The PDK used here is ASAP7 with modified .lib files: the timing, capacitance and power values were changed, while the .lef, .gds and wire RC files are unchanged. All results below are for the modified .lib, and differ from what the original PDK gives.

`config.mk`:
```
export PLATFORM = asap7
export DESIGN_NAME = uart_csr
export DESIGN_NICKNAME = d
export VERILOG_FILES = /design/src/rtl/uart_pkg.sv /design/src/rtl/uart_irq_ctrl.sv /design/src/rtl/uart_csr.sv
export SDC_FILE = /design/constraint.sdc
export NUM_CORES = 1
export LEC_CHECK = 0
export BUFFER_PORTS_ARGS = -buffer_cell BUFx4_ASAP7_75t_R
export CAP_MARGIN = 20
export CORE_MARGIN = 1.2
export CORE_UTILIZATION = 46
export CORNER = TC
export DETAILED_ROUTE_END_ITERATION = 12
export MAX_ROUTING_LAYER = M5
export PLACE_DENSITY_LB_ADDON = 0.1
export SYNTH_ARGS = -nofsm -noshare
export SYNTH_HDL_FRONTEND = slang
export SYNTH_SLANG_ARGS = --single-unit
export TC_NLDM_LIB_FILES = /design/modified/asap7sc7p5t_AO_RVT_TT_nldm_211120.lib /design/modified/asap7sc7p5t_INVBUF_RVT_TT_nldm_220122.lib /design/modified/asap7sc7p5t_OA_RVT_TT_nldm_211120.lib /design/modified/asap7sc7p5t_SIMPLE_RVT_TT_nldm_211120.lib /design/modified/asap7sc7p5t_SEQ_RVT_TT_nldm_220123.lib
```
`constraint.sdc`:
```
# times in ps, capacitances in fF
create_clock -name clk_i -period 550 [get_ports clk_i]
set_clock_uncertainty 10 [all_clocks]
set_input_delay 55 -clock clk_i [delete_from_list [all_inputs] [get_ports clk_i]]
set_output_delay 55 -clock clk_i [all_outputs]
set_load 3 [all_outputs]
```
`src/rtl/uart_pkg.sv`:
```
// rtl/uart_pkg.sv - register map, status/irq bit indices and FSM state type shared by uart_csr and uart_irq_ctrl
package uart_pkg;

    // Word offsets (byte address >> 2)
    localparam int unsigned OFF_TXDATA   = 0;
    localparam int unsigned OFF_RXDATA   = 1;
    localparam int unsigned OFF_STATUS   = 2;
    localparam int unsigned OFF_IRQ_EN   = 3;
    localparam int unsigned OFF_IRQ_PEND = 4;

    localparam int ST_RX_AVAIL = 0;
    localparam int ST_TX_FULL  = 1;
    localparam int ST_TX_DROP  = 2;
    localparam int ST_RX_UNDER = 3;
    localparam int ST_TIMEOUT  = 4;
    localparam int STATUS_W    = 5;

    localparam int IRQ_RX = 0;
    localparam int IRQ_TX = 1;
    localparam int IRQ_W  = 2;

    typedef logic [1:0] state_bits_t;

    typedef enum state_bits_t {
        S_IDLE     = 2'd0,
        S_WAIT_GNT = 2'd1,
        S_RESP     = 2'd2
    } state_e;

endpackage

```
`src/rtl/uart_irq_ctrl.sv`:
```
// rtl/uart_irq_ctrl.sv - rising-edge latch of UART level IRQs into W1C pending bits, enable mask and irq_o
module uart_irq_ctrl
    import uart_pkg::*;
(
    input  logic             clk_i,
    input  logic             rst_ni,
    input  logic [IRQ_W-1:0] irq_lvl_i,
    input  logic             en_we_i,
    input  logic [IRQ_W-1:0] en_wdata_i,
    input  logic [IRQ_W-1:0] pend_w1c_i,
    output logic [IRQ_W-1:0] irq_en_o,
    output logic [IRQ_W-1:0] irq_pend_o,
    output logic             irq_o
);

    logic [IRQ_W-1:0] en_q, en_d;
    logic [IRQ_W-1:0] pend_q, pend_d;
    logic [IRQ_W-1:0] prev_q, prev_d;

    always_comb begin
        en_d   = en_we_i ? en_wdata_i : en_q;
        prev_d = irq_lvl_i;
        // A new edge arriving with a W1C of the same bit leaves it pending.
        pend_d = (pend_q & ~pend_w1c_i) | (irq_lvl_i & ~prev_q);
    end

    always_ff @(posedge clk_i or negedge rst_ni) begin
        if (!rst_ni) begin
            en_q   <= '0;
            pend_q <= '0;
            prev_q <= '0;
        end else begin
            en_q   <= en_d;
            pend_q <= pend_d;
            prev_q <= prev_d;
        end
    end

    assign irq_en_o   = en_q;
    assign irq_pend_o = pend_q;
    assign irq_o      = |(pend_q & en_q);

endmodule

```
`src/rtl/uart_csr.sv`:
```
// rtl/uart_csr.sv - register front-end for the UART core: decode, TX push / RX pop handshake, sticky status, irq
// Optional grant timeout in WAIT_GNT enabled by defining UART_CSR_TIMEOUT_EN.
module uart_csr
    import uart_pkg::*;
#(
    parameter int ADDR_W  = 5,
    parameter int TIMEOUT = 16
) (
    input  logic              clk_i,
    input  logic              rst_ni,
    input  logic              bus_req_i,
    input  logic              bus_we_i,
    input  logic [ADDR_W-1:0] bus_addr_i,
    input  logic [31:0]       bus_wdata_i,
    output logic              bus_gnt_o,
    output logic              bus_rvalid_o,
    output logic [31:0]       bus_rdata_o,
    output logic              uart_ce_o,
    output logic              uart_req_o,
    input  logic              uart_gnt_i,
    output logic              uart_we_o,
    output logic              uart_re_o,
    output logic [31:0]       uart_tx_wdata_o,
    input  logic [31:0]       uart_rx_rdata_i,
    input  logic [1:0]        uart_irq_i,
    output logic              irq_o
);

    state_e      state_q, state_d;
    logic        is_tx_q, is_tx_d;
    logic [7:0]  byte_q, byte_d;
    logic [31:0] rdata_q, rdata_d;
    logic [ST_TIMEOUT:ST_TX_DROP] sticky_q, sticky_d;
    logic [ST_TIMEOUT:ST_TX_DROP] set_flags, clr_flags;

    logic             en_we;
    logic [IRQ_W-1:0] pend_w1c;
    logic [IRQ_W-1:0] irq_en;
    logic [IRQ_W-1:0] irq_pend;
    logic             tmo_hit;

    logic [ADDR_W-3:0]   word;
    logic                hit_tx, hit_rx, hit_status, hit_en, hit_pend;
    logic [STATUS_W-1:0] status_rd;

    assign word       = bus_addr_i[ADDR_W-1:2];
    assign hit_tx     = (32'(word) == OFF_TXDATA);
    assign hit_rx     = (32'(word) == OFF_RXDATA);
    assign hit_status = (32'(word) == OFF_STATUS);
    assign hit_en     = (32'(word) == OFF_IRQ_EN);
    assign hit_pend   = (32'(word) == OFF_IRQ_PEND);
    assign status_rd  = {sticky_q, uart_irq_i[IRQ_TX], uart_irq_i[IRQ_RX]};

`ifdef UART_CSR_TIMEOUT_EN
    localparam int CNT_W = $clog2(TIMEOUT + 1);

    logic [CNT_W-1:0] cnt_q, cnt_d;

    assign tmo_hit = (state_q == S_WAIT_GNT) && (cnt_q == CNT_W'(TIMEOUT));

    always_comb begin
        cnt_d = '0;
        if (state_q == S_WAIT_GNT && !tmo_hit) begin
            cnt_d = cnt_q + CNT_W'(1);
        end
    end

    always_ff @(posedge clk_i or negedge rst_ni) begin
        if (!rst_ni) begin
            cnt_q <= '0;
        end else begin
            cnt_q <= cnt_d;
        end
    end
`else
    logic unused_tmo_cfg;

    assign tmo_hit        = 1'b0;
    assign unused_tmo_cfg = (TIMEOUT != 0);
`endif

    always_comb begin
        state_d         = state_q;
        is_tx_d         = is_tx_q;
        byte_d          = byte_q;
        rdata_d         = rdata_q;
        set_flags       = '0;
        clr_flags       = '0;
        en_we           = 1'b0;
        pend_w1c        = '0;
        bus_gnt_o       = 1'b0;
        bus_rvalid_o    = 1'b0;
        bus_rdata_o     = '0;
        uart_ce_o       = 1'b0;
        uart_req_o      = 1'b0;
        uart_we_o       = 1'b0;
        uart_re_o       = 1'b0;

        case (state_q)
            S_IDLE: begin
                if (bus_req_i) begin
                    bus_gnt_o = 1'b1;
                    is_tx_d   = bus_we_i;
                    byte_d    = bus_wdata_i[7:0];
                    rdata_d   = '0;
                    state_d   = S_RESP;
                    if (bus_we_i) begin
                        if (hit_tx) begin
                            if (uart_irq_i[IRQ_TX]) set_flags[ST_TX_DROP] = 1'b1;
                            else                    state_d = S_WAIT_GNT;
                        end else if (hit_status) begin
                            clr_flags = bus_wdata_i[ST_TIMEOUT:ST_TX_DROP];
                        end else if (hit_en) begin
                            en_we = 1'b1;
                        end else if (hit_pend) begin
                            pend_w1c = bus_wdata_i[IRQ_W-1:0];
                        end
                    end else begin
                        if (hit_rx) begin
                            if (uart_irq_i[IRQ_RX]) state_d = S_WAIT_GNT;
                            else                    set_flags[ST_RX_UNDER] = 1'b1;
                        end else if (hit_status) begin
                            rdata_d = 32'(status_rd);
                        end else if (hit_en) begin
                            rdata_d = 32'(irq_en);
                        end else if (hit_pend) begin
                            rdata_d = 32'(irq_pend);
                        end
                    end
                end
            end
            S_WAIT_GNT: begin
                if (tmo_hit) begin
                    set_flags[ST_TIMEOUT] = 1'b1;
                    state_d               = S_RESP;
                end else begin
                    uart_ce_o  = 1'b1;
                    uart_req_o = 1'b1;
                    if (uart_gnt_i) begin
                        uart_we_o = is_tx_q;
                        uart_re_o = !is_tx_q;
                        // The RX head is only valid in the pop cycle, so capture it here.
                        if (!is_tx_q) rdata_d = 32'(uart_rx_rdata_i[7:0]);
                        state_d = S_RESP;
                    end
                end
            end
            S_RESP: begin
                bus_rvalid_o = 1'b1;
                bus_rdata_o  = rdata_q;
                state_d      = S_IDLE;
            end
            default: state_d = S_IDLE;
        endcase

        sticky_d = (sticky_q & ~clr_flags) | set_flags;
    end

    always_ff @(posedge clk_i or negedge rst_ni) begin
        if (!rst_ni) begin
            state_q  <= S_IDLE;
            is_tx_q  <= 1'b0;
            byte_q   <= '0;
            rdata_q  <= '0;
            sticky_q <= '0;
        end else begin
            state_q  <= state_d;
            is_tx_q  <= is_tx_d;
            byte_q   <= byte_d;
            rdata_q  <= rdata_d;
            sticky_q <= sticky_d;
        end
    end

    assign uart_tx_wdata_o = {24'h0, byte_q};

    uart_irq_ctrl u_irq_ctrl (
        .clk_i      (clk_i),
        .rst_ni     (rst_ni),
        .irq_lvl_i  (uart_irq_i),
        .en_we_i    (en_we),
        .en_wdata_i (bus_wdata_i[IRQ_W-1:0]),
        .pend_w1c_i (pend_w1c),
        .irq_en_o   (irq_en),
        .irq_pend_o (irq_pend),
        .irq_o      (irq_o)
    );

    logic unused_ok;
    assign unused_ok = ^{bus_addr_i[1:0], bus_wdata_i[31:8], uart_rx_rdata_i[31:8]};

endmodule

```
`asap7_excerpts/config.mk`:
```
# From asap7/config.mk (excerpt)
# A value set with ?= is a default, which the design's own settings replace.
export DONT_USE_CELLS          = *x1p*_ASAP7* *xp*_ASAP7*
export DONT_USE_CELLS          += SDF* ICG*
export IO_PLACER_H             ?= M4
export IO_PLACER_V             ?= M5
export MIN_ROUTING_LAYER       ?= M2
export MIN_CLK_ROUTING_LAYER   ?= M4
export MAX_ROUTING_LAYER       ?= M7
```
`asap7_excerpts/tech.lef`:
```
# From asap7/lef/asap7_tech_1x_201209.lef (excerpt)
LAYER M1
  TYPE ROUTING ;
  DIRECTION VERTICAL ;
  PITCH 0.036 ;
  WIDTH 0.018 ;
END M1
LAYER M2
  TYPE ROUTING ;
  DIRECTION HORIZONTAL ;
  WIDTH 0.018 ;
  PITCH 0.045 0.036 ;
END M2
LAYER M3
  TYPE ROUTING ;
  DIRECTION VERTICAL ;
  PITCH 0.036 ;
  WIDTH 0.018 ;
END M3
LAYER M4
  TYPE ROUTING ;
  DIRECTION HORIZONTAL ;
  PITCH 0.048 ;
  WIDTH 0.024 ;
END M4
LAYER M5
  TYPE ROUTING ;
  DIRECTION VERTICAL ;
  PITCH 0.048 ;
  WIDTH 0.024 ;
END M5
LAYER M6
  TYPE ROUTING ;
  DIRECTION HORIZONTAL ;
  PITCH 0.064 ;
  WIDTH 0.032 ;
END M6
LAYER M7
  TYPE ROUTING ;
  DIRECTION VERTICAL ;
  PITCH 0.064 ;
  WIDTH 0.032 ;
  TYPE ROUTING ;
  DIRECTION VERTICAL ;
END M7
# From asap7/lef/asap7sc7p5t_28_R_1x_220121a.lef (excerpt)
SITE asap7sc7p5t
  CLASS CORE ;
  SIZE 0.054 BY 0.270 ;
END asap7sc7p5t
```
`asap7_excerpts/setRC.tcl`:
```
# From asap7/setRC.tcl (excerpt)
# kohm/um and fF/um, for estimates until the routed wires are extracted.
set_layer_rc -layer M2 -resistance 4.62311E-02 -capacitance 1.84542E-01
set_layer_rc -layer M3 -resistance 3.63251E-02 -capacitance 1.53955E-01
set_layer_rc -layer M4 -resistance 2.03083E-02 -capacitance 1.89434E-01
set_layer_rc -layer M5 -resistance 1.93005E-02 -capacitance 1.71593E-01
set_layer_rc -layer M6 -resistance 1.18619E-02 -capacitance 1.76146E-01
set_layer_rc -layer M7 -resistance 1.25311E-02 -capacitance 1.47030E-01
set_wire_rc -signal -resistance 3.23151E-02 -capacitance 1.73323E-01
set_wire_rc -clock -resistance 5.13971E-02 -capacitance 1.44549E-01
```
`asap7_excerpts/modified/cells.lib`:
```
/* modified .lib (not the original values) */
/* Excerpt of the modified library that the flow read. It holds, for a selection of cell families,
   the type with the most total area after synthesis of run 1. Some cells of the worst setup path
   after layout of run 1 are included. Delay tables are given for some arcs of that path, cut to the
   rows and columns near its slews and loads. Further tables are examples, with their first few
   index points only. All files have the units and conditions of the first. Everything else is left
   out. */
/* /design/modified/asap7sc7p5t_AO_RVT_TT_nldm_211120.lib (modified) */
library (asap7sc7p5t_AO_RVT_TT_nldm_211120) {
  delay_model : table_lookup;
  capacitive_load_unit (1,ff);
  leakage_power_unit : "1pW";
  time_unit : "1ps";
  voltage_unit : "1V";
  nom_voltage : 0.7;
  lu_table_template (delay_template_7x7_x1) {
    variable_1 : input_net_transition;
    variable_2 : total_output_net_capacitance;
  }
  cell (AO21x1_ASAP7_75t_R) {
    area : 0.08748;
    leakage_power () {
      value : 178.36;
    }
    pin (Y) {
      direction : output;
      function : "(A1 * A2) + (B)";
      max_capacitance : 46.08;
      timing () {
        related_pin : "A1";
        timing_sense : positive_unate;
        timing_type : combinational;
        cell_rise (delay_template_7x7_x1) {
          index_1 ("5, 10, 20");
          index_2 ("0.72, 1.44");
          values ( \
            "14.8091, 17.7157", \
            "15.7931, 18.6983", \
            "17.6006, 20.5089" \
          );
        }
      }
    }
    pin (A1) {
      direction : input;
      capacitance : 0.517103;
    }
    pin (A2) {
      direction : input;
      capacitance : 0.530119;
    }
    pin (B) {
      direction : input;
      capacitance : 0.530785;
    }
  }
}
/* /design/modified/asap7sc7p5t_INVBUF_RVT_TT_nldm_220122.lib (modified) */
library (asap7sc7p5t_INVBUF_RVT_TT_nldm_211120) {
  lu_table_template (delay_template_7x7_x1) {
    variable_1 : input_net_transition;
    variable_2 : total_output_net_capacitance;
  }
  power_lut_template (power_template_7x7_x1) {
    variable_1 : input_transition_time;
    variable_2 : total_output_net_capacitance;
  }
  cell (BUFx2_ASAP7_75t_R) {
    area : 0.0729;
    leakage_power () {
      value : 155.526;
    }
    pin (Y) {
      direction : output;
      function : "A";
      max_capacitance : 92.16;
      internal_power () {
        related_pin : "A";
        rise_power (power_template_7x7_x1) {
          index_1 ("5, 10, 20");
          index_2 ("1.44, 2.88");
          values ( \
            "0.119917, 0.125652", \
            "0.117402, 0.122661", \
            "0.112167, 0.115524" \
          );
        }
      }
    }
    pin (A) {
      direction : input;
      capacitance : 0.475508;
    }
  }
  cell (BUFx4_ASAP7_75t_R) {
    area : 0.10206;
    pin (Y) {
      direction : output;
      function : "A";
      max_capacitance : 184.32;
      timing () {
        related_pin : "A";
        timing_sense : positive_unate;
        timing_type : combinational;
        cell_rise (delay_template_7x7_x1) {
          index_1 ("10, 20");
          index_2 ("2.88, 5.76");
          values ( \
            "16.0075, 18.523", \
            "18.2556, 20.6548" \
          );
        }
      }
    }
    pin (A) {
      direction : input;
      capacitance : 0.479488;
    }
  }
  cell (INVx1_ASAP7_75t_R) {
    area : 0.04374;
    leakage_power () {
      value : 64.9717;
    }
    pin (Y) {
      direction : output;
      function : "!A";
      max_capacitance : 46.08;
      timing () {
        related_pin : "A";
        timing_sense : negative_unate;
        timing_type : combinational;
        cell_rise (delay_template_7x7_x1) {
          index_1 ("20, 40, 80, 160");
          index_2 ("1.44, 2.88, 5.76, 11.52, 23.04");
          values ( \
            "9.92459, 13.757, 21.0974, 35.7772, 65.3289", \
            "13.4541, 18.3535, 25.9752, 40.6335, 70.0687", \
            "18.2801, 25.1815, 35.3077, 50.6696, 79.9695", \
            "24.8981, 34.4897, 48.601, 68.965, 100.105" \
          );
        }
      }
    }
    pin (A) {
      direction : input;
      capacitance : 0.526939;
    }
  }
}
/* /design/modified/asap7sc7p5t_OA_RVT_TT_nldm_211120.lib (modified) */
library (asap7sc7p5t_OA_RVT_TT_nldm_211120) {
  lu_table_template (delay_template_7x7_x1) {
    variable_1 : input_net_transition;
    variable_2 : total_output_net_capacitance;
  }
  cell (OA21x2_ASAP7_75t_R) {
    area : 0.10206;
    leakage_power () {
      value : 254.285;
    }
    pin (Y) {
      direction : output;
      function : "(A1 * B) + (A2 * B)";
      max_capacitance : 92.16;
      timing () {
        related_pin : "A1";
        timing_sense : positive_unate;
        timing_type : combinational;
        cell_rise (delay_template_7x7_x1) {
          index_1 ("5, 10, 20");
          index_2 ("1.44, 2.88");
          values ( \
            "12.4106, 14.5805", \
            "13.3054, 15.4739", \
            "15.2532, 17.3887" \
          );
        }
      }
    }
    pin (A1) {
      direction : input;
      capacitance : 0.449294;
    }
    pin (A2) {
      direction : input;
      capacitance : 0.473762;
    }
    pin (B) {
      direction : input;
      capacitance : 0.46385;
    }
  }
}
/* /design/modified/asap7sc7p5t_SIMPLE_RVT_TT_nldm_211120.lib (modified) */
library (asap7sc7p5t_SIMPLE_RVT_TT_nldm_211120) {
  lu_table_template (delay_template_7x7_x1) {
    variable_1 : input_net_transition;
    variable_2 : total_output_net_capacitance;
  }
  power_lut_template (power_template_7x7_x1) {
    variable_1 : input_transition_time;
    variable_2 : total_output_net_capacitance;
  }
  cell (AND3x1_ASAP7_75t_R) {
    area : 0.08748;
    leakage_power () {
      value : 174.315;
    }
    pin (Y) {
      direction : output;
      function : "(A * B * C)";
      max_capacitance : 46.08;
      timing () {
        related_pin : "C";
        timing_sense : positive_unate;
        timing_type : combinational;
        cell_rise (delay_template_7x7_x1) {
          index_1 ("20, 40, 80, 160");
          index_2 ("0.72, 1.44, 2.88");
          values ( \
            "23.4322, 26.7915, 32.5924", \
            "26.0439, 29.4856, 35.3737", \
            "30.044, 33.5578, 39.5555", \
            "35.7103, 39.4078, 45.562" \
          );
        }
      }
      internal_power () {
        related_pin : "C";
        rise_power (power_template_7x7_x1) {
          index_1 ("5, 10, 20");
          index_2 ("0.72, 1.44, 2.88");
          values ( \
            "0.0605744, 0.0632167, 0.0660568", \
            "0.0585824, 0.0611037, 0.0639607", \
            "0.0556458, 0.0579334, 0.0593526" \
          );
        }
      }
    }
    pin (A) {
      direction : input;
      capacitance : 0.672321;
    }
    pin (B) {
      direction : input;
      capacitance : 0.630437;
    }
    pin (C) {
      direction : input;
      capacitance : 0.629611;
    }
  }
  cell (NAND2x1_ASAP7_75t_R) {
    area : 0.08748;
    leakage_power () {
      value : 174.26;
    }
    pin (Y) {
      direction : output;
      function : "(!A) + (!B)";
      max_capacitance : 46.08;
      timing () {
        related_pin : "B";
        timing_sense : negative_unate;
        timing_type : combinational;
        cell_fall (delay_template_7x7_x1) {
          index_1 ("20, 40");
          index_2 ("1.44, 2.88, 5.76");
          values ( \
            "14.0264, 18.9879, 27.8046", \
            "18.0821, 24.7888, 35.0475" \
          );
        }
      }
    }
    pin (A) {
      direction : input;
      capacitance : 1.109;
    }
    pin (B) {
      direction : input;
      capacitance : 1.10917;
    }
  }
  cell (NOR2x1_ASAP7_75t_R) {
    area : 0.08748;
    leakage_power () {
      value : 86.9866;
    }
    pin (Y) {
      direction : output;
      function : "(!A * !B)";
      max_capacitance : 46.08;
      timing () {
        related_pin : "A";
        timing_sense : negative_unate;
        timing_type : combinational;
        cell_rise (delay_template_7x7_x1) {
          index_1 ("5, 10");
          index_2 ("0.72, 1.44, 2.88");
          values ( \
            "6.83716, 8.90402, 12.9758", \
            "7.94484, 10.028, 14.1209" \
          );
        }
      }
    }
    pin (A) {
      direction : input;
      capacitance : 1.06144;
    }
    pin (B) {
      direction : input;
      capacitance : 1.07821;
    }
  }
  cell (OR4x1_ASAP7_75t_R) {
    area : 0.10206;
    leakage_power () {
      value : 164.33;
    }
    pin (Y) {
      direction : output;
      function : "(A) + (B) + (C) + (D)";
      max_capacitance : 46.08;
      timing () {
        related_pin : "A";
        timing_sense : positive_unate;
        timing_type : combinational;
        cell_rise (delay_template_7x7_x1) {
          index_1 ("5, 10");
          index_2 ("0.72, 1.44, 2.88");
          values ( \
            "7.96293, 9.7717, 13.2073", \
            "8.96293, 10.7631, 14.2019" \
          );
        }
      }
    }
    pin (A) {
      direction : input;
      capacitance : 0.637907;
    }
    pin (B) {
      direction : input;
      capacitance : 0.590485;
    }
    pin (C) {
      direction : input;
      capacitance : 0.586121;
    }
    pin (D) {
      direction : input;
      capacitance : 0.606938;
    }
  }
  cell (TIEHIx1_ASAP7_75t_R) {
    area : 0.04374;
    leakage_power () {
      value : 1.79751;
    }
    pin (H) {
      direction : output;
      function : "1";
    }
  }
}
/* /design/modified/asap7sc7p5t_SEQ_RVT_TT_nldm_220123.lib (modified) */
library (asap7sc7p5t_SEQ_RVT_TT_nldm_220123) {
  lu_table_template (delay_template_7x7) {
    variable_1 : input_net_transition;
    variable_2 : total_output_net_capacitance;
  }
  power_lut_template (passive_power_template_7x1) {
    variable_1 : input_transition_time;
  }
  cell (DFFASRHQNx1_ASAP7_75t_R) {
    area : 0.37908;
    leakage_power () {
      value : 297.212;
    }
    pin (QN) {
      direction : output;
      function : "IQN";
      max_capacitance : 46.08;
      timing () {
        related_pin : "CLK";
        timing_sense : non_unate;
        timing_type : rising_edge;
        cell_fall (delay_template_7x7) {
          index_1 ("20, 40, 80");
          index_2 ("5.76, 11.52");
          values ( \
            "66.8754, 83.74", \
            "71.2993, 88.1759", \
            "77.7144, 94.5937" \
          );
        }
      }
    }
    pin (CLK) {
      direction : input;
      capacitance : 0.513818;
      internal_power () {
        when : "(!D * !RESETN * !SETN * !QN)";
        rise_power (passive_power_template_7x1) {
          index_1 ("5, 10");
          values ( \
            "0.170889, 0.169029" \
          );
        }
      }
    }
    pin (D) {
      direction : input;
      capacitance : 0.623464;
    }
    pin (RESETN) {
      direction : input;
      capacitance : 0.821167;
    }
    pin (SETN) {
      direction : input;
      capacitance : 1.19819;
    }
    ff (IQN,IQNN) {
      clear : "!SETN";
      clocked_on : "CLK";
      next_state : "!D";
      preset : "!RESETN";
    }
  }
}
```
(results with the modified .lib)
======== Word-level counts from Yosys, hierarchy flattened ========
Index checks and enable logic that the tools add are counted.
word-level totals
  flip-flop bits (word level) ............. 52
  bits of input ports ..................... 76
operators by class
  eq/ne operators ......................... 9
  multiplexer cells ....................... 52
  bitwise logic cells ..................... 9
  reductions and logical operators ........ 8
operators by type and width
  operator            number
  $mux 32             4
  $pmux 32 s2         1
  $mux 2              18
  $mux 1              20
  $mux 3              5
  $mux 5              3
  $and 2x2->2         3
  $eq 3x2->1 const B  2
  $ne 2x2->1 const B  3
  $not 2->2           2
  $pmux 2 s2          1
  $reduce_and 2->1    2
  $reduce_and 4->1    1
  $and 3x3->3         1
  $eq 3x1->1 const B  1
  $eq 3x3->1 const B  1
  $logic_not 3->1     1
  $not 3->3           1
  $or 3x2->3          1
  $eq 2x1->1 const B  1
  $eq 2x2->1 const B  1
  $logic_not 2->1     1
  $or 2x2->2          1
  $reduce_bool 2->1   1
  2 further kinds     2

======== Depth between registers and ports, before layout ========
Gate-level depths: netlist of run 1.
  depth after elaboration ................. 11
  gate-level depth with buffers ........... 8
  gate-level depth less buffers ........... 6

======== Modules after synthesis ========
A second synthesis of run 1 with hierarchy kept.
unflattened totals
  cells, all modules ...................... 207
  area total of the unflattened synthesis .. 26.434 µm²
modules (own cells, without submodules)
  module         times used  cells an instance  area each (µm²)  seq. area each (µm²)
  uart_csr       1           185                22.803           8.340
  uart_irq_ctrl  1           22                 3.630            2.274

======== Least setup slack after synthesis of run 1 ========
Ideal clock, no wire load.
  kind .................................... register -> output
  start point ............................. reg state_q[0]
  end point ............................... out uart_re_o
  arrival time ............................ 144.4 ps
  data required time ...................... 485.0 ps
  path slack .............................. 340.6 ps
  stages on the path, launching flop included .. 6
  path buffers ............................ 1
  cell sequence ........................... DFFASRHQNx1 > BUFx6f > INVx1 > NAND2x1 > INVx1 > AND3x1
on the way
  cells in the longest elaborated chain, start to end .. 2
ends and longest elaborated chain
  element                 line             source
  start, declared         uart_csr.sv:29   state_e state_q, state_d;
  start signal, assigned  uart_csr.sv:167  state_q <= state_d;
  $eq 2x1->1              uart_csr.sv:99   case (state_q)
  $mux 1                  uart_csr.sv:99
  end, declared           uart_csr.sv:22   output logic uart_re_o,
No other way between the ends.

======== Worst setup path in the final report of run 1 ========
Same ends and word-level chain as after synthesis.

======== Cells and area after synthesis of run 1, for the excerpt's cell types ========
instances and area
  cell type                      number  area of all instances (µm²)
  DFFASRHQNx1                    28      10.614
  BUFx2                          53      3.864
  AND3x1                         18      1.575
  AO21x1                         17      1.487
  INVx1                          31      1.356
  OA21x2                         8       0.816
  NAND2x1                        7       0.612
  NOR2x1                         6       0.525
  OR4x1                          2       0.204
  TIEHIx1                        1       0.044
  types not in the excerpt (18)  36      4.330
  all cells                      207     25.428

======== Cell delays on the worst setup path of the routed design of run 1 ========
Extracted parasitics: loads include the wires, and delays are computed at the effective capacitance, not at the whole load.
launch
  kind .................................... register -> output
  clock arrival at the launching flip-flop .. 32.4 ps
arc by arc
  cell type    pins     transitions  wire delay to the input (ps)  input transition (ps)  fanout  output load (fF)  cell delay (ps)  output arrival (ps)
  DFFASRHQNx1  CLK->QN  rise->fall   0.0                           32.0                   10      8.07              75.7             108.0
  INVx1        A->Y     fall->rise   0.6                           58.6                   4       2.96              21.6             130.2
  NAND2x1      B->Y     rise->fall   0.3                           26.0                   3       2.35              18.7             149.2
  INVx1        A->Y     fall->rise   0.1                           28.6                   10      6.66              25.1             174.5
  AND3x1       C->Y     rise->rise   0.8                           42.2                   1       0.59              25.6             200.9
  BUFx4        A->Y     rise->rise   0.0                           10.8                   1       3.18              16.3             217.2
end of the path
  arrival time ............................ 217.5 ps
  data required time ...................... 485.0 ps
  path slack .............................. 267.5 ps

(results with the modified .lib)
==> flow_metrics.env, run 1 <==
export IMPL_cp_data_required_time_ps=485
export IMPL_post_drt_wl_per_cell_microns=1.58
export IMPL_synthCells=207
export IMPL_core_area_sq_um=51.6
export IMPL_tritoncts="built"
export IMPL_synth_cell_type_count=28
export IMPL_netlist_area_leader_share_pct=41.7
export IMPL_vias=1826
export IMPL_first_pass_iters=2
export IMPL_cellPowerDensity_nw_per_um2=3770
export IMPL_p_leak_nw=26.7
export IMPL_clockBufferDepth=2
export IMPL_wl_microns=523
export IMPL_dieArea_sq_um=96.7
export IMPL_clk_latency_ps=32
export IMPL_slew_viol_final=0
export IMPL_grtUsageTotal_pct=8.53
export IMPL_maxCapViolations=0
export IMPL_rsz0062_at_grt="false"
export IMPL_start_util_pct=49.3
export IMPL_path_class="reg2out"
export IMPL_ff2ff_path_depth=6
export IMPL_htree_levels=1
export IMPL_tightest_slew_ps=74.2
export IMPL_viasPerCell=5.53
export IMPL_synth_area_per_cell_sq_um=0.123
export IMPL_hp_class="in2async"
export IMPL_seq_area_frac_synth_pct=41.7
export IMPL_die_h_microns=9.83
export IMPL_hold_viol=0
export IMPL_setup_viol=0
export IMPL_die_w_microns=9.83
export IMPL_area_growth_syn_to_layout_pct=22.9
export IMPL_drc=0
export IMPL_antenna_left=0
export IMPL_totalNegativeSetupSlack_ps=0
export IMPL_final_nets=355
export IMPL_post_cts_repair_setup_buffers=0
export IMPL_grt_pass1_wl_microns=823
export IMPL_grt_pass1_vias=1797
export IMPL_yosys_warnings=1
export IMPL_end_kind="output port"
export IMPL_cts_sinks=28
export IMPL_period_needed_ps=283
export IMPL_grt_max_degree=29
export IMPL_drive_above_1_share_pct=25.9
export IMPL_vdd_drop_max_mv=0.915
export IMPL_port_buffers=48
export IMPL_place_gp_congestion=0.604
export IMPL_synth_area_sq_um=25.4
export IMPL_max_freq_mhz=3540
export IMPL_cts_hold_buf=0
export IMPL_drt_initial_drc_count=70
export IMPL_grt_overflow=0
export IMPL_p_total_mw=0.118
export IMPL_cts_root_buffer="BUFx2"
export IMPL_ys_ff_latch=28
export IMPL_fp_row_count=26
export IMPL_clkTransAtPathRegs_ps=32
export IMPL_cts_buffers=3
export IMPL_fin_crit_sh_pct=51.4
export IMPL_ctsResizeCount=0
export IMPL_hpwl_microns=432
export IMPL_arrival_ps=218
export IMPL_synth_top_cells_by_area="DFFASRHQNx1, BUFx2, AND3x1, AO21x1, INVx1"
export IMPL_n_antenna_cell=0
export IMPL_cp_max_fo=10
export IMPL_start_kind="flop"
export IMPL_synth_largest_area_cell="DFFASRHQNx1"
export IMPL_status="finished, final reports clean"
export IMPL_ios=147
export IMPL_slew_headroom_pct=76.8
-- routing by layer --
| metal | wire length (microns) | global-route usage [%] |
|---|---|---|
| M4 | 46 | 2.15 |
| M6 | 0 | - |
| M5 | 48 | 3.86 |
| M7 | 0 | - |
| M2 | 206 | 14.4 |
| M3 | 223 | 11.9 |
-- layout by cell type, fill, tap and decap left out, types with 3 or more instances in the layout --
cell         Yosys  final
DFFASRHQNx1     28     28
AND2x2           8      8
AO21x1          17     17
BUFx2           53      3
NOR2x1           6      6
AOI21x1          3      3
AO221x1          6      6
TIELOx1          1     48
INVx1           31     31
BUFx4            0     48
AND3x1          18     18
OA21x2           8      8
NAND2x1          7      7
TIEHIx1          1     28
-- flip-flops by register name, indices dropped and copies added, names as in the netlist --
signal                 count
state_q                    2
is_tx_q                    1
u_irq_ctrl.prev_q          2
u_irq_ctrl.irq_pend_o      2
u_irq_ctrl.irq_en_o        2
sticky_q                   3
byte_q                     8
rdata_q                    8
-- area by class of cell --
type | count | area, sq um
Clock buffer | 3 | 0.219
Clock inverter | 1 | 0.0583
Fill cell | 324 | 20.3
Inverter | 32 | 1.43
Multi-Input combinational cell | 90 | 9.20
Sequential cell | 28 | 10.6
Tap cell | 52 | 1.52
Tie cell | 76 | 3.32
Timing Repair Buffer | 48 | 4.90
-- cell usage after synthesis --
cell / count
BUFx2: 53
INVx1: 31
DFFASRHQNx1: 28
AND3x1: 18
AO21x1: 17
AND2x2: 8
OA21x2: 8
NAND2x1: 7
AO221x1: 6
NOR2x1: 6
AOI21x1: 3
AND4x1: 2
AOI22x1: 2
OAI21x1: 2
OAI22x1: 2
OR4x1: 2
AND2x4: 1
AND5x1: 1
AND5x2: 1
AO22x1: 1
AO32x1: 1
BUFx3: 1
BUFx6f: 1
INVx3: 1
NAND2x2: 1
OR3x1: 1
TIEHIx1: 1
TIELOx1: 1
-- report_power, final --
part	leakage [nW]	internal (mW)	switching (mW)
Clock	0.298	0.00442	0.0188
Combinational	21.4	0.0190	0.0318
Sequential	4.97	0.0384	0.00553
Total	26.7	0.0618	0.0561
-- logic make-up (layout without fill, tap and decap cells) --
logic type,after synthesis,count (layout),synth area share [%]
buffers and inverters,87,84,21.7
and+or+nand+nor,48,48,18.1
AOI/OAI and AO/OA,42,42,18.1
DFF,28,28,41.7
other,2,76,0.344
-- critical path, stage by stage, from the launching register on --
cell	delay, ps
DFFASRHQNx1	76
INVx1	22
NAND2x1	19
INVx1	25
AND3x1	26
BUFx4	16
-- stage by stage --
step                      utilization [%]  instances  cell area [sq um]  hold slack, ps  worst slack [ps]
after global placement               60.1        326               31.0            32.7               301
final                                60.6        330               31.3            11.7               267
after floorplan                         -        281               28.7            28.5               341
after detailed placement             60.1        326               31.0            33.1               300
after CTS                            60.6        330               31.3            11.7               266
after global routing                 60.6        330               31.3            9.12               254
-- worst paths after layout --
| kind | start | to | slack [ps] |
|---|---|---|---|
| setup reg to reg | state_q[0] | sticky_q[3] | 297 |
| setup / recovery | state_q[0] | uart_re_o | 267 |
| max in group asynchronous | rst_ni | is_tx_q | 499 |
| min in group clk_i | uart_irq_i[0] | u_irq_ctrl.prev_q[0] | 13 |
| hold reg to reg | sticky_q[4] | sticky_q[4] | 31 |
| hold / removal | rst_ni | u_irq_ctrl.irq_pend_o[0] | 12 |
No activity file was read; power rests on OpenSTA's default activity.
==> run 2, diff against run 1 <==
--- a/config.mk
+++ b/config.mk
@@ -8,7 +8,7 @@
 export BUFFER_PORTS_ARGS = -buffer_cell BUFx4_ASAP7_75t_R
 export CAP_MARGIN = 20
 export CORE_MARGIN = 1.2
-export CORE_UTILIZATION = 46
+export CORE_UTILIZATION = 43
 export CORNER = TC
 export DETAILED_ROUTE_END_ITERATION = 12
 export MAX_ROUTING_LAYER = M5
==> constraint.sdc (replaced) <==
# times in ps, capacitances in fF
create_clock -name clk_i -period 287 [get_ports clk_i]
set_clock_uncertainty 10 [all_clocks]
set_input_delay 28.7 -clock clk_i [delete_from_list [all_inputs] [get_ports clk_i]]
set_output_delay 28.7 -clock clk_i [all_outputs]
set_load 3 [all_outputs]
(results with the modified .lib)
==> run 2 against run 1 <==
Net effect: cell count grew 3.9%; first-iteration DRC count shrank 37%; register-to-register slack lost 250 ps.
==> flow_metrics.env, run 2 (synthesis gave the netlist of run 1 again) <==
export IMPL_cp_slowest_stage_delay_ps=78
export IMPL_p_seq_share_pct=36.8
export IMPL_cts_buffers=3
export IMPL_n_antenna_cell=0
export IMPL_p_switching_mw=0.108
export IMPL_tightest_slew_ps=98.3
export IMPL_cp_slowest_cell="DFFASRHQNx1"
export IMPL_cp_num_buf_inv=2
export IMPL_maxCapViolations=0
export IMPL_drive_above_1_share_pct=28.7
export IMPL_fin_hold_ws_ps=4.12
export IMPL_cts_sinks=28
export IMPL_dieArea_sq_um=102
export IMPL_clk_latency_ps=32
export IMPL_dpl_cell_area_sq_um=31.1
export IMPL_grt_pass1_wl_microns=852
export IMPL_slew_headroom_pct=69.3
export IMPL_fp_row_count=27
export IMPL_stdcell_area_sq_um=32.1
export IMPL_core_area_sq_um=55.5
export IMPL_placed_cells=329
export IMPL_arrival_ps=217
export IMPL_hpwl_microns=433
export IMPL_htree_levels=1
export IMPL_cp_data_required_time_ps=248
export IMPL_grt_max_degree=29
export IMPL_worst_slack_ps=31.8
export IMPL_ctsResizeCount=0
export IMPL_cts_root_buffer="BUFx2"
export IMPL_ios=147
export IMPL_clockBufferDepth=2
export IMPL_path_cells="NAND2x1, INVx1, AND3x1, BUFx4"
export IMPL_fin_crit_sh_pct=88.9
export IMPL_viasPerCell=5.40
export IMPL_hold_viol=0
export IMPL_max_freq_mhz=3920
export IMPL_period_needed_ps=255
export IMPL_fin_util_pct=57.9
export IMPL_grtUsageTotal_pct=8.59
export IMPL_cellPowerDensity_nw_per_um2=7100
export IMPL_p_total_mw=0.228
export IMPL_drc=0
export IMPL_start_kind="flop"
export IMPL_port_buffers=48
export IMPL_rsz0062_at_grt="false"
export IMPL_place_gp_congestion=0.613
export IMPL_post_drt_wl_per_cell_microns=1.57
export IMPL_drt_initial_drc_count=44
export IMPL_layout_common_cells="TIELOx1, BUFx4, INVx1"
export IMPL_antenna_left=0
export IMPL_clkTransAtPathRegs_ps=31
export IMPL_cp_startpoint="state_q[1]"
export IMPL_power_frac_comb_pct=43.6
export IMPL_finalNonFillerCells=343
export IMPL_hp_class="in2reg"
export IMPL_hold_start="bus_addr_i[4]"
export IMPL_wl_microns=538
export IMPL_die_w_microns=10.1
export IMPL_final_nets=366
export IMPL_setup_viol=0
export IMPL_status="finished, final reports clean"
export IMPL_r2r_start="state_q[1]"
export IMPL_grt_overflow=0
export IMPL_vdd_drop_max_mv=1.94
export IMPL_clock_power_share_pct=19.6
export IMPL_area_growth_syn_to_layout_pct=26.4
export IMPL_p_leak_nw=27.7
export IMPL_first_pass_iters=4
export IMPL_p_int_mw=0.120
export IMPL_vias=1853
export IMPL_totalNegativeSetupSlack_ps=0
export IMPL_slew_viol_final=0
export IMPL_critical_path_top_delay_family="flip-flops"
export IMPL_place_worst_setup_slack_ps=50.2
export IMPL_switching_share_pct=47.5
export IMPL_path_class="reg2out"
export IMPL_cp_max_fo=10
export IMPL_top_regs="byte_q x8, rdata_q x8, sticky_q x3"
export IMPL_die_h_microns=10.1
export IMPL_end_kind="output port"
export IMPL_start_util_pct=45.8
export IMPL_grt_pass1_vias=1875
export IMPL_tritoncts="built"
[run 2: changes by cell type in the layout (fill, tap and decap cells not counted)]
cell and delta:
BUFx3 +1, BUFx2 +10
[run 2: area by class of cell]
type                       instances  area [sq um]
clock buffer                       3         0.219
clock inverter                     1        0.0583
multi-input combinational         90          9.20
inverter                          32          1.43
timing repair buffer              59          5.72
tie                               76          3.32
sequential                        28          10.6
fill                             345          23.4
tap                               54          1.57
[run 2: worst reg2reg max path: cells and delay by family (launching register included)]
family | cells | stage delay (ps)
simple gates | 3 | 98
flops | 1 | 78
compound gates | 1 | 22
buf+inv | 1 | 22
[run 2: power groups by stage]
stage          Sequential (mW)  Clock [mW]  Combinational [mW]
2_1_floorplan           0.0832           0              0.0800
5_1_grt                 0.0849      0.0497               0.106
3_5_place_dp            0.0860           0              0.0976
4_1_cts                 0.0840      0.0462              0.0996
6_report                0.0840      0.0447              0.0995
3_3_place_gp            0.0857           0              0.0974
[run 2: what timing repair did]
action	in CTS	in global routing
setup buffers	0	0
hold buffers	10	0
hold endpoints to repair	32	0
[run 2: worst paths after layout]
kind                       cells past startpoint                      to  slack (ps)
setup / recovery                               4               uart_re_o          32
hold / removal                                 4              state_q[0]           4
setup reg to reg                               5             sticky_q[3]          47
hold reg to reg                                1             sticky_q[4]          32
max in group asynchronous                      3             sticky_q[2]         224
min in group asynchronous                      3  u_irq_ctrl.irq_en_o[1]          11
[run 2: metal layers]
| metal | global-route usage (%) | vias up | wire length [microns] |
|---|---|---|---|
| M1 | - | 713 | - |
| M2 | 13.6 | 933 | 191 |
| M5 | 3.81 | 0 | 53 |
| M6 | - | 0 | 0 |
| M3 | 12.4 | 149 | 238 |
| M7 | - | - | 0 |
| M4 | 2.66 | 58 | 53 |
==> run 3, diff against run 2 <==
==> constraint.sdc (replaced) <==
# times in ps, capacitances in fF
create_clock -name clk_i -period 287 [get_ports clk_i]
set_clock_uncertainty 10 [all_clocks]
set_input_delay 14.35 -clock clk_i [delete_from_list [all_inputs] [get_ports clk_i]]
set_output_delay 14.35 -clock clk_i [all_outputs]
set_load 3 [all_outputs]
(results with the modified .lib)
==> run 3 against run 2 <==
Net effect: the run now ends with hold timing unresolved; worst setup slack gained 30 ps; critical path depth up 2; sequential share of layout area is 1.7 points lower; design area is 5.3% higher; cell count grew 6.7%; clock power hardly changed; die area did not move; sequential power shrank 2%; non-clock buffer count grew 23; power grew 2.2%; largest cell class unchanged; highest routed layer unchanged.
==> flow_metrics.env, run 3 (synthesis gave the netlist of run 1 again) <==
export IMPL_cp_max_fo=10
export IMPL_cp_data_required_time_ps=263
export IMPL_cts_buffers=3
export IMPL_n_antenna_cell=0
export IMPL_post_drt_wl_per_cell_microns=1.49
export IMPL_vias=1961
export IMPL_viasPerCell=5.36
export IMPL_clockBufferDepth=2
export IMPL_slew_viol_final=0
export IMPL_drive_above_1_share_pct=34.0
export IMPL_setup_viol=0
export IMPL_fin_crit_sh_pct=78.6
export IMPL_stdcell_area_sq_um=33.8
export IMPL_hp_class="in2async"
export IMPL_cts_root_buffer="BUFx2"
export IMPL_ios=147
export IMPL_cellPowerDensity_nw_per_um2=6890
export IMPL_status="finished with violations"
export IMPL_critical_path_top_delay_family="buffers and inverters"
export IMPL_p_int_mw=0.123
export IMPL_rsz0062_at_grt="false"
export IMPL_power_frac_comb_pct=45.4
export IMPL_dpl_cell_area_sq_um=31.2
export IMPL_start_util_pct=45.8
export IMPL_port_buffers=48
export IMPL_arrival_ps=201
export IMPL_critPathMostFrequentCell="INVx1"
export IMPL_slew_headroom_pct=72.9
export IMPL_totalNegativeSetupSlack_ps=0
export IMPL_place_gp_congestion=0.620
export IMPL_p_switching_mw=0.110
export IMPL_fin_hold_ws_ps=-0.716
export IMPL_top_regs="byte_q x8, rdata_q x8, sticky_q x3"
export IMPL_max_freq_mhz=4430
export IMPL_layout_common_cells="TIELOx1, BUFx4, BUFx2"
export IMPL_cts_sinks=28
export IMPL_vdd_drop_max_mv=1.98
export IMPL_clock_power_share_pct=19.3
export IMPL_cp_num_buf_inv=4
export IMPL_dieArea_sq_um=102
export IMPL_core_area_sq_um=55.5
export IMPL_drc=0
export IMPL_period_needed_ps=226
export IMPL_maxCapViolations=0
export IMPL_post_cts_repair_setup_buffers=0
export IMPL_violations="hold timing"
export IMPL_grtUsageTotal_pct=8.68
export IMPL_hpwl_microns=425
export IMPL_cp_slowest_cell="DFFASRHQNx1"
export IMPL_grt_max_degree=29
export IMPL_cp_slowest_stage_delay_ps=53
export IMPL_tritoncts="built"
export IMPL_end_kind="output port"
export IMPL_final_nets=389
export IMPL_grt_overflow=0
export IMPL_antenna_left=0
export IMPL_path_cells="BUFx3, INVx1, NAND2x1, INVx1, AND3x1, BUFx4"
export IMPL_clk_latency_ps=32
export IMPL_switching_share_pct=47.2
export IMPL_first_pass_iters=2
export IMPL_grt_pass1_vias=1923
export IMPL_p_seq_share_pct=35.3
export IMPL_fp_row_count=27
export IMPL_hold_viol=2
export IMPL_drt_initial_drc_count=30
export IMPL_die_w_microns=10.1
export IMPL_start_kind="flop"
export IMPL_wl_microns=547
export IMPL_path_class="reg2out"
export IMPL_p_leak_nw=29.6
export IMPL_grt_pass1_wl_microns=877
export IMPL_clkTransAtPathRegs_ps=32
export IMPL_area_growth_syn_to_layout_pct=33.0
export IMPL_htree_levels=1
export IMPL_tightest_slew_ps=86.8
export IMPL_die_h_microns=10.1
-- run 3: cell types whose count changed in the layout (fill, tap and decap cells not counted) --
cell / delta
BUFx3: +1
BUFx2: +22
-- run 3: worst paths after layout --
path | start | endpoint | slack [ps] | depth (start not counted)
min in group clk_i | bus_wdata_i[1] | u_irq_ctrl.irq_pend_o[1] | 2 | 4
worst min register to register | rdata_q[1] | rdata_q[1] | 35 | 1
worst max-delay path | state_q[0] | uart_re_o | 61 | 6
max in group asynchronous | rst_ni | rdata_q[7] | 243 | 3
worst max register to register | state_q[0] | sticky_q[3] | 70 | 6
worst min-delay path | rst_ni | u_irq_ctrl.irq_en_o[1] | -0.7 | 3
-- run 3: timing repair --
action | 4_1_cts | 5_1_grt
resized for setup | 0 | 0
hold buffers | 29 | 3
endpoints found under the hold margin | 47 | 3
-- run 3: metal layers --
metal,wire length [microns],vias up,share of wire (%),track usage (%)
M5,52,0,9.5,3.81
M6,0,0,0,-
M3,238,167,44,12.4
M7,0,-,0,-
M2,193,979,35,14.2
M4,62,56,11,2.54
M1,-,759,-,-
-- run 3: through the flow --
step	utilization (%)	hold WS [ps]	total power, mW	instances	setup slack (ps)
CTS	60.5	0.542	0.234	363	59.5
detailed placement	56.2	12.2	0.184	330	72.3
finish	60.9	-0.716	0.233	366	61.5
floorplan	-	-12.2	0.163	281	82.0
global placement	56.2	12.2	0.184	330	72.3
global route	60.9	0.401	0.246	366	50.8
-- run 3: worst min-delay path, cell delays in order --
cell and delay (ps):
BUFx2 8, BUFx4 13, BUFx2 36
-- run 3: power by group through the flow --
| stage | registers [mW] | logic (mW) | clock network (mW) |
|---|---|---|---|
| after detailed placement | 0.0844 | 0.0997 | 0 |
| after CTS | 0.0824 | 0.105 | 0.0463 |
| final | 0.0823 | 0.106 | 0.0450 |
| after global placement | 0.0842 | 0.0994 | 0 |
| after floorplan | 0.0832 | 0.0800 | 0 |
| after global routing | 0.0834 | 0.113 | 0.0494 |
-- run 3: layout make-up --
type	count	area [sq um]
tie cells	76	3.32
inverters	32	1.43
fillers	341	21.7
repair buffers	82	7.41
multi-input cells	90	9.20
flip-flops and latches	28	10.6
clock inverters	1	0.0583
well taps	54	1.57
clock buffers	3	0.219
